--- config.mk ---
export PLATFORM = ihp-sg13g2
export DESIGN_NAME = fifo_wr_arbiter
export DESIGN_NICKNAME = d
export VERILOG_FILES = /design/src/rtl/fifo_arb_pkg.sv /design/src/rtl/rr_pick.sv /design/src/rtl/fifo_wr_arbiter.sv
export SDC_FILE = /design/constraint.sdc
export NUM_CORES = 1
export LEC_CHECK = 0
export BUFFER_PORTS_ARGS = -buffer_cell sg13g2_buf_2
export CAP_MARGIN = 25
export CORE_MARGIN = 30
export CORE_UTILIZATION = 40
export CTS_BUF_LIST = sg13g2_buf_4 sg13g2_buf_8 sg13g2_buf_16
export DETAILED_ROUTE_END_ITERATION = 10
export PLACE_DENSITY = 0.66
export REMOVE_ABC_BUFFERS = 1
export SLEW_MARGIN = 20
export SYNTH_ARGS = -nofsm -noshare
export SYNTH_HDL_FRONTEND = slang
export SYNTH_SLANG_ARGS = --single-unit
--- constraint.sdc ---
create_clock -name w_clk -period 1.6 [get_ports w_clk]
set_input_delay 0.08 -clock w_clk [delete_from_list [all_inputs] [get_ports w_clk]]
set_output_delay 0.08 -clock w_clk [all_outputs]
set_load 0.02 [all_outputs]
--- src/rtl/fifo_arb_pkg.sv ---
// rtl/fifo_arb_pkg.sv - shared types, defaults and index helper for the FIFO write arbiter
package fifo_arb_pkg;

  typedef enum logic [1:0] {
    IDLE  = 2'd0,
    BURST = 2'd1,
    HOLD  = 2'd2
  } arb_state_t;

  localparam int DEF_NUM_REQ    = 4;
  localparam int DEF_DATA_WIDTH = 8;
  localparam int DEF_MAX_BURST  = 4;
  localparam int DEF_CNT_WIDTH  = 16;

  // Successor of idx in a ring of n slots.
  function automatic int unsigned next_idx(input int unsigned idx, input int unsigned n);
    return (idx + 32'd1 >= n) ? 32'd0 : idx + 32'd1;
  endfunction

endpackage

--- src/rtl/rr_pick.sv ---
// rtl/rr_pick.sv - combinational round-robin first-set search starting at a pointer
module rr_pick #(
  parameter int N  = 4,
  parameter int IW = $clog2(N)
) (
  input  logic [N-1:0]  req,
  input  logic [IW-1:0] start,
  output logic [IW-1:0] idx,
  output logic          found
);

  always_comb begin
    int unsigned cand;
    idx   = '0;
    found = 1'b0;
    cand  = 32'd0;
    for (int i = 0; i < N; i++) begin
      cand = (32'(start) + 32'(i)) % 32'(N);
      if (!found && req[cand]) begin
        found = 1'b1;
        idx   = IW'(cand);
      end
    end
  end

endmodule

--- src/rtl/fifo_wr_arbiter.sv ---
// rtl/fifo_wr_arbiter.sv - round-robin burst arbiter for the FIFO memory write port
// plus a saturating write-error counter.
module fifo_wr_arbiter
  import fifo_arb_pkg::*;
#(
  parameter int NUM_REQ    = DEF_NUM_REQ,
  parameter int DATA_WIDTH = DEF_DATA_WIDTH,
  parameter int MAX_BURST  = DEF_MAX_BURST,
  parameter int CNT_WIDTH  = DEF_CNT_WIDTH
) (
  input  logic                          w_clk,
  input  logic                          w_rst,
  input  logic [NUM_REQ-1:0]            req,
  input  logic [NUM_REQ*DATA_WIDTH-1:0] req_data,
  output logic [NUM_REQ-1:0]            grant,
  output logic                          w_en,
  output logic [DATA_WIDTH-1:0]         data_in,
  input  logic                          full,
  input  logic                          write_error,
  output logic [$clog2(NUM_REQ)-1:0]    owner,
  output logic                          busy,
  output logic [CNT_WIDTH-1:0]          err_cnt
);

  localparam int OW = $clog2(NUM_REQ);
  localparam int BW = $clog2(MAX_BURST + 1);

  arb_state_t      state, state_nxt;
  logic [OW-1:0]   rr_ptr, rr_ptr_nxt;
  logic [OW-1:0]   owner_nxt;
  logic [BW-1:0]   burst_cnt, burst_cnt_nxt;
  logic [OW-1:0]   pick_idx;
  logic            pick_found;
  logic [OW-1:0]   owner_succ;
  logic [DATA_WIDTH-1:0] slot [NUM_REQ];

  rr_pick #(
    .N  (NUM_REQ),
    .IW (OW)
  ) u_rr_pick (
    .req   (req),
    .start (rr_ptr),
    .idx   (pick_idx),
    .found (pick_found)
  );

  for (genvar g = 0; g < NUM_REQ; g++) begin : g_slot
    assign slot[g] = req_data[g*DATA_WIDTH +: DATA_WIDTH];
  end

  assign owner_succ = OW'(next_idx(32'(owner), 32'(NUM_REQ)));

  always_ff @(posedge w_clk) begin
    if (w_rst) begin
      state     <= IDLE;
      rr_ptr    <= '0;
      owner     <= '0;
      burst_cnt <= '0;
    end else begin
      state     <= state_nxt;
      rr_ptr    <= rr_ptr_nxt;
      owner     <= owner_nxt;
      burst_cnt <= burst_cnt_nxt;
    end
  end

  // full is checked before any grant, so the full-on-last-word case lands in HOLD.
  always_comb begin
    state_nxt     = state;
    rr_ptr_nxt    = rr_ptr;
    owner_nxt     = owner;
    burst_cnt_nxt = burst_cnt;
    grant         = '0;
    unique case (state)
      IDLE: begin
        if (pick_found) begin
          owner_nxt     = pick_idx;
          burst_cnt_nxt = '0;
          state_nxt     = BURST;
        end
      end
      BURST: begin
        if (!req[owner]) begin
          rr_ptr_nxt = owner_succ;
          state_nxt  = IDLE;
        end else if (full) begin
          state_nxt = HOLD;
        end else begin
          grant[owner]  = 1'b1;
          burst_cnt_nxt = burst_cnt + 1'b1;
          if (burst_cnt + 1'b1 == BW'(MAX_BURST)) begin
            rr_ptr_nxt = owner_succ;
            state_nxt  = IDLE;
          end
        end
      end
      HOLD: begin
        if (!req[owner]) begin
          rr_ptr_nxt = owner_succ;
          state_nxt  = IDLE;
        end else if (!full) begin
          state_nxt = BURST;
        end
      end
      default: state_nxt = IDLE;
    endcase
    if (w_rst) begin
      grant = '0;
    end
  end

  assign w_en    = |grant;
  assign data_in = w_en ? slot[owner] : '0;
  assign busy    = !w_rst && (state != IDLE);

  always_ff @(posedge w_clk) begin
    if (w_rst) begin
      err_cnt <= '0;
    end else if (write_error && (err_cnt != {CNT_WIDTH{1'b1}})) begin
      err_cnt <= err_cnt + 1'b1;
    end
  end

endmodule

======== Yosys cells after proc, flatten, opt, wreduce, memory -nomap -nowiden ========
Index checks and enable logic that the tools add are counted.
operators by class
  $add $sub $neg .......................... 6
  magnitude comparators ................... 8
  eq/ne operators ......................... 12
  mux-type cells .......................... 45
  bitwise operators ....................... 1
  reduce and logical (&&, ||, !) cells .... 19
operator list
  cell                                                                   count
  2-bit 2-to-1 mux                                                       15
  8-bit 2-to-1 mux                                                       3
  16-bit by 1-bit adder with 16-bit output (second input constant)       1
  8-bit binary-select mux with 2-bit select                              1
  4-bit 2-to-1 mux                                                       4
  16-bit inequality test (second input constant)                         1
  2-bit by 3-bit < comparator with 1-bit output (second input constant)  5
  1-bit binary-select mux with 2-bit select                              5
  1-bit 2-to-1 mux                                                       10
  3-bit 2-to-1 mux                                                       3
  3-bit inequality test (second input constant)                          3
  2-bit inequality test (second input constant)                          4
  4-bit AND reduction                                                    2
  3-bit >= comparator (second input constant)                            2
  1-bit logical AND                                                      6
  2-bit one-hot mux with 3 select lines                                  1
  3-bit one-hot mux with 2 select lines                                  1
  2-bit nonzero test                                                     3
  2-bit adder (second input constant)                                    2
  1-bit logical NOT                                                      4
  4-bit inequality test (second input constant)                          1
  2-bit one-hot mux with 2 select lines                                  1
  4-bit OR reduction                                                     1
  2-bit by 1-bit adder with 3-bit output (second input constant)         1
  other kinds (11)                                                       11
storage, ports and cells
  register bits ........................... 25
  input bits .............................. 40
  output and inout bits ................... 32
  word-level logic and storage cells ...... 96

======== Longest topological paths before layout ========
Gate-level depths: netlist of the first run.
  depth after elaboration ................. 14
  depth in mapped cells ................... 7
  depth with buffers taken out ............ 5

======== Modules after synthesis ========
Synthesis of the first run repeated with hierarchy kept, for this count alone.
unflattened totals
  cell total of the unflattened synthesis .. 213
  area, all modules ....................... 3260.4 um^2
modules (own cells, without submodules)
  module           times used  cells an instance  area each (um^2)  seq. area each (um^2)
  fifo_wr_arbiter  1           199                3124.3            1224.7
  rr_pick          1           14                 136.1             0.0

======== Worst setup path after synthesis of the first run ========
OpenSTA, ideal clock, no wires.
  path type ............................... reg-to-reg
  start ................................... reg err_cnt[0]
  end ..................................... reg err_cnt[14]
  library setup time ...................... 0.125 ns
  arrival ................................. 1.110 ns
  setup slack ............................. 0.365 ns
  cell stages (with the launch flop) ...... 6
  path buffers ............................ 0
  cell sequence ........................... dfrbpq_1 -> and4_2 -> nand2_2 -> nor4_1 -> and4_1 -> nor3_1
on the way
  cells in the longest elaborated chain, start to end .. 2
  elaborated cells on any way between the ends .. 3
  those cells by class .................... 1 x add/sub; 1 x eq/ne; 1 x reduce/logical
RTL lines
  what                                                                              RTL line                source
  start: declaration                                                                fifo_wr_arbiter.sv:22   output logic [CNT_WIDTH-1:0] err_cnt
  start signal: assignment                                                          fifo_wr_arbiter.sv:120  err_cnt <= err_cnt + 1'b1;
  branches (longest 2 deep; another with 16-bit by 1-bit adder with 16-bit output)  --
Parallel ways; which one is timed is not known.
A chain may end at the register's enable or synchronous reset.

======== Worst setup path after layout of the first run ========
  start ................................... reg owner[0]
  end ..................................... out grant[0]
on the way
  cells in the longest elaborated chain, start to end .. 8
  elaborated cells on any way between the ends .. 11
  those cells by class .................... 2 x order compare; 8 x mux; 1 x reduce/logical
RTL lines
  what                                                                                                                                          RTL line                source
  start: declaration                                                                                                                            fifo_wr_arbiter.sv:20   output logic [$clog2(NUM_REQ)-1:0] owner,
  start signal: assignment                                                                                                                      fifo_wr_arbiter.sv:62   owner <= owner_nxt;
  2-bit by 3-bit < comparator with 1-bit output (not written as such) / 2-bit by 1-bit >= comparator with 1-bit output (equally long branches)  fifo_wr_arbiter.sv:89   grant[owner] = 1'b1;
  1-bit logical AND (not written as such)                                                                                                       fifo_wr_arbiter.sv:89
  1-bit 2-to-1 mux (not written as such)                                                                                                        fifo_wr_arbiter.sv:89
  1-bit demux with 2-bit select                                                                                                                 fifo_wr_arbiter.sv:89
  4-bit 2-to-1 mux                                                                                                                              fifo_wr_arbiter.sv:86   end else if (full) begin
  4-bit 2-to-1 mux (*)                                                                                                                          fifo_wr_arbiter.sv:83   if (!req[owner]) begin
  4-bit 2-to-1 mux (*)                                                                                                                          fifo_wr_arbiter.sv:74   unique case (state)
  4-bit 2-to-1 mux (*)                                                                                                                          fifo_wr_arbiter.sv:107  if (w_rst) begin
  end: declaration                                                                                                                              fifo_wr_arbiter.sv:15   output logic [NUM_REQ-1:0] grant,
Every way passes the cells marked *; elsewhere a longest branch is shown, timed or not. The select of a mux whose other input is x is not followed.

==> key figures, run 1 <==
Power and ir drop
  – Cell Pwr Density: 337 mW/mm²
  – Worst vdd ir: 1.64 mV
  – Power Total: 1.35 mW
  – Cell leakage power: 238 nW

CTS
  – Postcts setup bufs: 0
  – Post_cts resized: 0
  – Clock Latency Late Sink: 0.19 ns
  – Sink Count: 25
  – CTS tree: built
  – Max Root-Sink Buffers: 2
  – Hold-fix buffers, CTS: 0
  – Reg clk slew, reported paths: 0.05 ns
  – H-tree Lvls: 2
  – Clock Tree Root: buf_4
  – CTS buffer count: 5

Min path
  – Hold Startpoint: w_rst
  – Worst Hold Class: in -> reg

STA
  – Max-fanout violation count: 0
  – Max_slew headroom: 0.819
  – Max Slew Vio Count: 0
  – Period utilization: 0.922
  – RSZ-0062 raised after global routing: false
  – Worst-Margin Slew: 0.453 ns
  – Fmax: 678 MHz
  – Setup TNS: 0 ns
  – Hold Vio Cnt, Final: 0
  – Setup Skew: 0.00568 ns
  – Setup violators final: 0
  – Min Tclk post-route: 1.48 ns

Global route
  – First-pass GRT wire length: 11.0 mm
  – Pin count of the biggest net entering global routing: 9
  – Vias in the first global route: 1610
  – GRT Overall Usage: 0.0452
  – Total grt overflow: 0
  – Initial antenna violation count: 0

Drt
  – Metal3 WL: 2.77 mm
  – Metal4 WL: 35 µm
  – Vias per inst: 5.41
  – DRT Metal2 WL: 4.79 mm
  – Vias: 1645
  – Per-cell routed wire length: 25.0 µm
  – Drt first pass iters: 5
  – Top routing layer used: Metal4
  – DR DRC count: 0
  – Number of DRC markers in iteration 0: 83
  – Total wire length: 7.59 mm
  – DRT antenna net count: 0

Floorplanning
  – Die footprint: 0.0219 mm²
  – IO Pins: 72
  – Starting Density: 0.408
  – Die width: 148 µm
  – Num rows: 23
  – Number of tapcells: 0
  – CORE AREA: 0.00760 mm²
  – Die Span Y: 148 µm

Placement
  – Dpl hpwl: 6.42 mm
  – PortBufs: 71
  – Final Wtd Congestion: 0.534

Synth
  – Synth area leaders: dfrbpq_1, mux4_1, nor2_1
  – Post-synth top area share: 0.395
  – Seq/Total Area, Yosys: 0.395
  – Largest area contributor in the netlist: dfrbpq_1
  – Ys flop type: dfrbpq_1
  – Syn avg cell area: 15.4 µm²
  – Syn. warnings: 1
  – Mapped Area: 0.00310 mm²
  – Seq cells post-synth: 25
  – Post-Syn Instances: 201
  – Synth cell types: 30

Critical path
  – Startpoint Class: register
  – CP Class: reg -> out
  – Crit-path max FO: 7
  – Crit path cell chain: mux4_1 -> inv_1 -> nor2_1 -> nand2_1 -> buf_2 -> nor3_1 -> buf_2
  – RR Startpoint: err_cnt[0]
  – Crit path launch: owner[0]
  – Peak per-stage delay on the critical path: 0.28 ns
  – Critical Path End Type: output port
  – Worst Path Arrival: 1.40 ns
  – Slowest-stage cell, CP: mux4_1
  – WP data required: 1.52 ns
  – CP dominant cell by count: buf_2

Layout
  – Share of layout cells above drive strength 1: 0.263
  – Commonest non-fill, non-tap cell in the layout: buf_2
  – # fillers: 460
  – Most frequent cells in the layout: buf_2, nor2_1, dfrbpq_1, tiehi, inv_1
  – Final net count: 343
  – Diodes inserted: 0
  – Area grow syn2layout: 29.2%

Flow run
  – Maxcap violations: 0

Run status
  – Status: finished, final reports clean
[Yosys cell counts, types with 5 or more instances]
cell and n:
a21oi_1 15, buf_1 6, dfrbpq_1 25, inv_1 14
mux4_1 9, nand2_1 10, nand2b_1 6, nor2_1 27
nor2b_1 16, nor3_1 16, nor4_1 6, o21ai_1 10
xnor2_1 5
[state kept, by name, summed over array words and instances (netlist names)]
name	flops
owner	2
state	2
rr_ptr	2
burst_cnt	3
err_cnt	16
[power breakdown]
part	total (mW)	internal (mW)	switching, mW
Sequential	0.877	0.863	0.0140
Clock	0.262	0.121	0.140
Combinational	0.212	0.113	0.0988
Total	1.35	1.10	0.253
[worst max-delay path, delay by kind of cell (launching register included)]
| kind | cells | cell delay (ns) |
|---|---|---|
| and+or+nand+nor | 3 | 0.36 |
| DFF | 1 | 0.21 |
| buffers and inverters | 3 | 0.35 |
| muxes | 1 | 0.28 |
[area by class of cell]
class | instances | area [µm²] | share of cell area
multi-input cells | 153 | 1730 | 0.432
tie cells | 25 | 181 | 0.0453
inverters | 14 | 76.2 | 0.0190
clock inverters | 3 | 16.3 | 0.00408
repair buffers | 79 | 704 | 0.176
flip-flops and latches | 25 | 1220 | 0.306
clock buffers | 5 | 72.6 | 0.0181
[worst paths after layout]
kind                      end  slack [ns]  cells past startpoint
hold reg to reg    err_cnt[2]        0.32                      2
hold / removal       owner[0]        0.07                      2
setup reg to reg  err_cnt[14]        0.21                      5
setup / recovery     grant[0]        0.12                      7
[through the flow]
stage	hold slack (ns)	util	cells	instance area [µm²]	setup WS [ns]
floorplan	0.133	-	217	3210	0.124
CTS	0.0710	0.527	304	4010	0.106
global route	0.0751	0.527	304	4010	0.0302
global placement	0.283	0.516	296	3920	0.281
finish	0.0750	0.527	304	4010	0.125
detailed placement	0.280	0.516	296	3920	0.252
[cell families after synthesis]
logic type / share of synthesized area
mux: 0.116
xor+xnor: 0.0421
other cells: 0.00234
compound gates: 0.0930
simple gates: 0.307
flops: 0.395
buf+inv: 0.0445
[metal layers]
layer | vias up | GRT usage
Metal1 | 912 | -
Metal2 | 721 | 0.125
Metal3 | 12 | 0.0627
Metal4 | 0 | 0
Metal5 | - | 0
Power figures use the tool's default switching activity.
==> run 2, diff against run 1 <==
SETUP_SLACK_MARGIN = 0.15   (was not set)
==> key figures, run 2 (synthesis gave the netlist of run 1 again) <==
CTS
  – Hold-fix buffers, CTS: 0
  – Clock Tree Root: buf_4
  – Max Root-Sink Buffers: 2
  – Reg clk slew, reported paths: 0.05 ns
  – Sink Count: 25
  – CTS buffer count: 5
  – CTS tree: built
  – Clock Latency Late Sink: 0.19 ns
  – H-tree Lvls: 2

Layout
  – Most frequent cells in the layout: buf_2, nor2_1, dfrbpq_1, tiehi, inv_1
  – Final instance area: 0.00406 mm²
  – Non-Filler Instances: 308
  – Final net count: 347
  – Number of flip-flops in the largest register: 16
  – Share of layout cells above drive strength 1: 0.273
  – Area grow syn2layout: 31.1%
  – Largest regs: err_cnt (16), burst_cnt (3)
  – Largest reg by FF count: err_cnt
  – Diodes inserted: 0
  – Commonest non-fill, non-tap cell in the layout: buf_2

Drt
  – Vias per inst: 5.41
  – DRT antenna net count: 0
  – Drt first pass iters: 5
  – Total wire length: 7.61 mm
  – Vias: 1665
  – Per-cell routed wire length: 24.7 µm
  – DR DRC count: 0
  – Number of DRC markers in iteration 0: 93

STA
  – Hold Vio Cnt, Final: 0
  – RSZ-0062 raised after global routing: false
  – Worst-Margin Slew: 0.278 ns
  – Setup Skew: 0.00599 ns
  – Max_slew headroom: 0.889
  – Max Slew Vio Count: 0
  – Final worst slack: 0.277 ns
  – Max-fanout violation count: 0
  – Min Tclk post-route: 1.32 ns
  – Period utilization: 0.827
  – Setup violators final: 0
  – Fmax: 756 MHz
  – Setup TNS: 0 ns

Global route
  – First-pass GRT wire length: 11.0 mm
  – Total grt overflow: 0
  – GRT Overall Usage: 0.0452
  – Vias in the first global route: 1610
  – Initial antenna violation count: 0
  – Pin count of the biggest net entering global routing: 9

Floorplanning
  – Die width: 148 µm
  – Starting Density: 0.408
  – Num rows: 23
  – IO Pins: 72
  – Number of tapcells: 0
  – Die Span Y: 148 µm
  – CORE AREA: 0.00760 mm²
  – Die footprint: 0.0219 mm²

Power and ir drop
  – Cell leakage power: 236 nW
  – Power Total: 1.35 mW
  – Worst vdd ir: 1.57 mV
  – Cell Pwr Density: 333 mW/mm²

Placement
  – PortBufs: 71
  – Post-placement cell count: 296
  – Area after DPL: 0.00392 mm²
  – Dpl hpwl: 6.42 mm
  – Pre-CTS setup slack: 0.252 ns
  – Final Wtd Congestion: 0.534

Critical path
  – Startpoint Class: register
  – CP Class: reg -> out
  – WP data required: 1.52 ns
  – Worst Path Arrival: 1.24 ns
  – Critical Path End Type: output port
  – Crit-path max FO: 7

Flow run
  – Maxcap violations: 0

Min path
  – Worst Hold Class: in -> reg

Run status
  – Status: finished, final reports clean
## run 2: through the flow
step / util / hold WS (ns)
2_1_floorplan: - / 0.133
5_1_grt: 0.535 / 0.0751
4_1_cts: 0.528 / 0.0710
6_report: 0.535 / 0.0755
3_5_place_dp: 0.516 / 0.280
3_3_place_gp: 0.516 / 0.283
## run 2: layout make-up
type / instances / area [µm²]
clock buffer: 5 / 72.6
tie: 25 / 181
inverter: 14 / 76.2
fill: 454 / 3530
sequential: 25 / 1220
clock inverter: 3 / 16.3
timing repair buffer: 83 / 748
multi-input combinational: 153 / 1750
## run 2: routing by layer
metal,up-vias,global-route usage,wire length (µm)
Metal1,920,-,-
Metal2,730,0.125,4790
Metal3,15,0.0627,2780
Metal4,0,0,40
Metal5,-,0,0
## run 2: final timing paths
path	start	to	slack (ns)	cells past startpoint
hold reg to reg	burst_cnt[2]	burst_cnt[2]	0.32	2
setup reg to reg	err_cnt[4]	err_cnt[2]	0.36	6
setup / recovery	owner[0]	grant[0]	0.28	7
hold / removal	w_rst	owner[0]	0.08	2
## run 2: where the power goes
| part | total, mW | internal [mW] | switching (mW) |
|---|---|---|---|
| clock | 0.262 | 0.121 | 0.141 |
| combinational | 0.215 | 0.115 | 0.0996 |
| sequential | 0.877 | 0.863 | 0.0139 |
| total | 1.35 | 1.10 | 0.254 |
## run 2: critical path: stages (launching register included)
cell and delay (ns):
dfrbpq_1 0.21, mux4_1 0.26, inv_1 0.06, nor2_1 0.10, nand2_2 0.08, buf_2 0.12, nor3_1 0.09, buf_2 0.13
## run 2: what timing repair did
action                     4_1_cts  5_1_grt
cloned                           0        0
pin swaps                        0        1
hold endpoints to repair         0        0
gates resized for setup          1        1
setup endpoints to repair        5       11
setup buffers                    0        4
==> run 3, diff against run 2 <==
PLACE_DENSITY = 0.69   (was 0.66)
clock period = 1.13 ns   (was 1.6 ns; I/O delays follow)
==> key figures, run 3 (synthesis gave the netlist of run 1 again) <==
Run status
  – Status: finished with violations
  – Failing checks: negative setup slack

STA
  – Max_slew headroom: 0.870
  – Hold Vio Cnt, Final: 0
  – Fmax: 867 MHz
  – Period utilization: 1.02
  – Setup violators final: 8
  – Min Tclk post-route: 1.15 ns
  – Worst-Margin Slew: 0.327 ns
  – Worst hold slack: 0.0135 ns
  – Setup Skew: 0.00204 ns
  – Final worst slack: -0.0232 ns
  – RSZ-0062 raised after global routing: true
  – Max-fanout violation count: 0
  – Max Slew Vio Count: 0

CTS
  – CTS buffer count: 5
  – Reg clk slew, reported paths: 0.05 ns
  – CTS tree: built
  – Clock Latency Late Sink: 0.20 ns
  – Max Root-Sink Buffers: 2
  – H-tree Lvls: 2
  – Clock Tree Root: buf_4
  – Sink Count: 25

Layout
  – Largest reg by FF count: err_cnt
  – Final Core Density: 0.626
  – Commonest non-fill, non-tap cell in the layout: buf_2
  – Share of layout cells above drive strength 1: 0.405
  – Number of flip-flops in the largest register: 16
  – Diodes inserted: 0
  – Area grow syn2layout: 53.4%
  – Final instance area: 0.00476 mm²
  – Final net count: 390
  – Most frequent cells in the layout: buf_2, buf_1, tiehi
  – Largest regs: err_cnt (16), burst_cnt (3)

Global route
  – Metal4 Use GR: 0
  – Initial antenna violation count: 0
  – GR peak layer: Metal2
  – Grt Metal2 use: 0.145
  – Total grt overflow: 0
  – Metal3 GRT Util: 0.0705
  – GRT Overall Usage: 0.0517
  – First-pass GRT wire length: 12.7 mm
  – Vias in the first global route: 1881
  – Pin count of the biggest net entering global routing: 9

Min path
  – Worst Hold Class: in -> reg

Power and ir drop
  – Worst vdd ir: 5.31 mV
  – Power Total: 2.01 mW
  – Cell leakage power: 208 nW
  – Cell Pwr Density: 422 mW/mm²

Critical path
  – WP data required: 1.07 ns
  – Buf/Inv on CP: 2
  – Peak per-stage delay on the critical path: 0.24 ns
  – Worst Path Arrival: 1.10 ns
  – Crit-path max FO: 8
  – Startpoint Class: register
  – CP top delay family: simple AND/OR/NAND/NOR gates
  – CP Class: reg -> out
  – Critical Path End Type: output port
  – Slowest-stage cell, CP: dfrbpq_1
  – Crit path cell chain: nand2b_2 -> nor2_2 -> nand2_2 -> buf_8 -> nor3_2 -> buf_2

Placement
  – PortBufs: 71
  – Area after DPL: 0.00409 mm²
  – Dpl hpwl: 6.81 mm
  – Final Wtd Congestion: 0.533

Drt
  – DR DRC count: 0
  – Vias: 1862
  – Vias per inst: 5.30
  – DRT antenna net count: 0
  – Number of DRC markers in iteration 0: 117
  – Total wire length: 8.96 mm
  – Per-cell routed wire length: 25.5 µm
  – Drt first pass iters: 4

Floorplanning
  – Starting Density: 0.408
  – Die width: 148 µm
  – CORE AREA: 0.00760 mm²
  – Num rows: 23
  – IO Pins: 72
  – Number of tapcells: 0
  – Die footprint: 0.0219 mm²
  – Die Span Y: 148 µm

Flow run
  – Maxcap violations: 0
## run 3: worst reg2reg max path, delay by kind of cell (launching register included)
family | cells | stage delay, ns
multiplexers | 1 | 0.22
buffers and inverters | 7 | 0.43
AND/OR/NAND/NOR | 2 | 0.12
flip-flops | 1 | 0.20
AO/OA/AOI/OAI | 1 | 0.05
## run 3: stage by stage
step / std cells / TNS (ns) / worst slack (ns)
detailed placement: 319 / 0 / 0.0336
global route: 351 / -1.12 / -0.103
CTS: 346 / -0.0117 / -0.0107
finish: 351 / -0.126 / -0.0232
floorplan: 217 / -4.86 / -0.322
global placement: 319 / 0 / 0.0569
## run 3: final timing paths
kind / from / end / slack [ns] / cells after the start
hold / removal: w_rst / owner[1] / 0.01 / 2
hold reg to reg: burst_cnt[2] / burst_cnt[2] / 0.32 / 2
setup reg to reg: owner[0] / burst_cnt[0] / -0.02 / 11
setup / recovery: state[1] / grant[2] / -0.02 / 6
## run 3: cell type report
type	count	area [µm²]
fill	395	2840
multi-input combinational	153	1940
sequential	25	1230
timing repair buffer	126	1230
tie	25	181
inverter	14	83.5
clock buffer	5	72.6
clock inverter	3	16.3
## run 3: repair_timing
| item | in CTS | in global routing |
|---|---|---|
| cloned | 0 | 0 |
| setup endpoints to repair | 37 | 37 |
| gates resized for setup | 43 | 31 |
| hold buffers | 0 | 0 |
| pin swaps | 19 | 19 |
| setup buffers | 19 | 5 |
## run 3: metal layers
layer | share of wire | wire length [µm]
Metal2 | 0.64 | 5720
Metal3 | 0.35 | 3150
Metal4 | 0.010 | 91
Metal5 | 0 | 0
## run 3: report_power, final
| part | total [mW] | internal [mW] | switching (mW) |
|---|---|---|---|
| clock | 0.372 | 0.172 | 0.200 |
| sequential | 1.24 | 1.22 | 0.0138 |
| combinational | 0.396 | 0.213 | 0.184 |
| total | 2.01 | 1.61 | 0.398 |
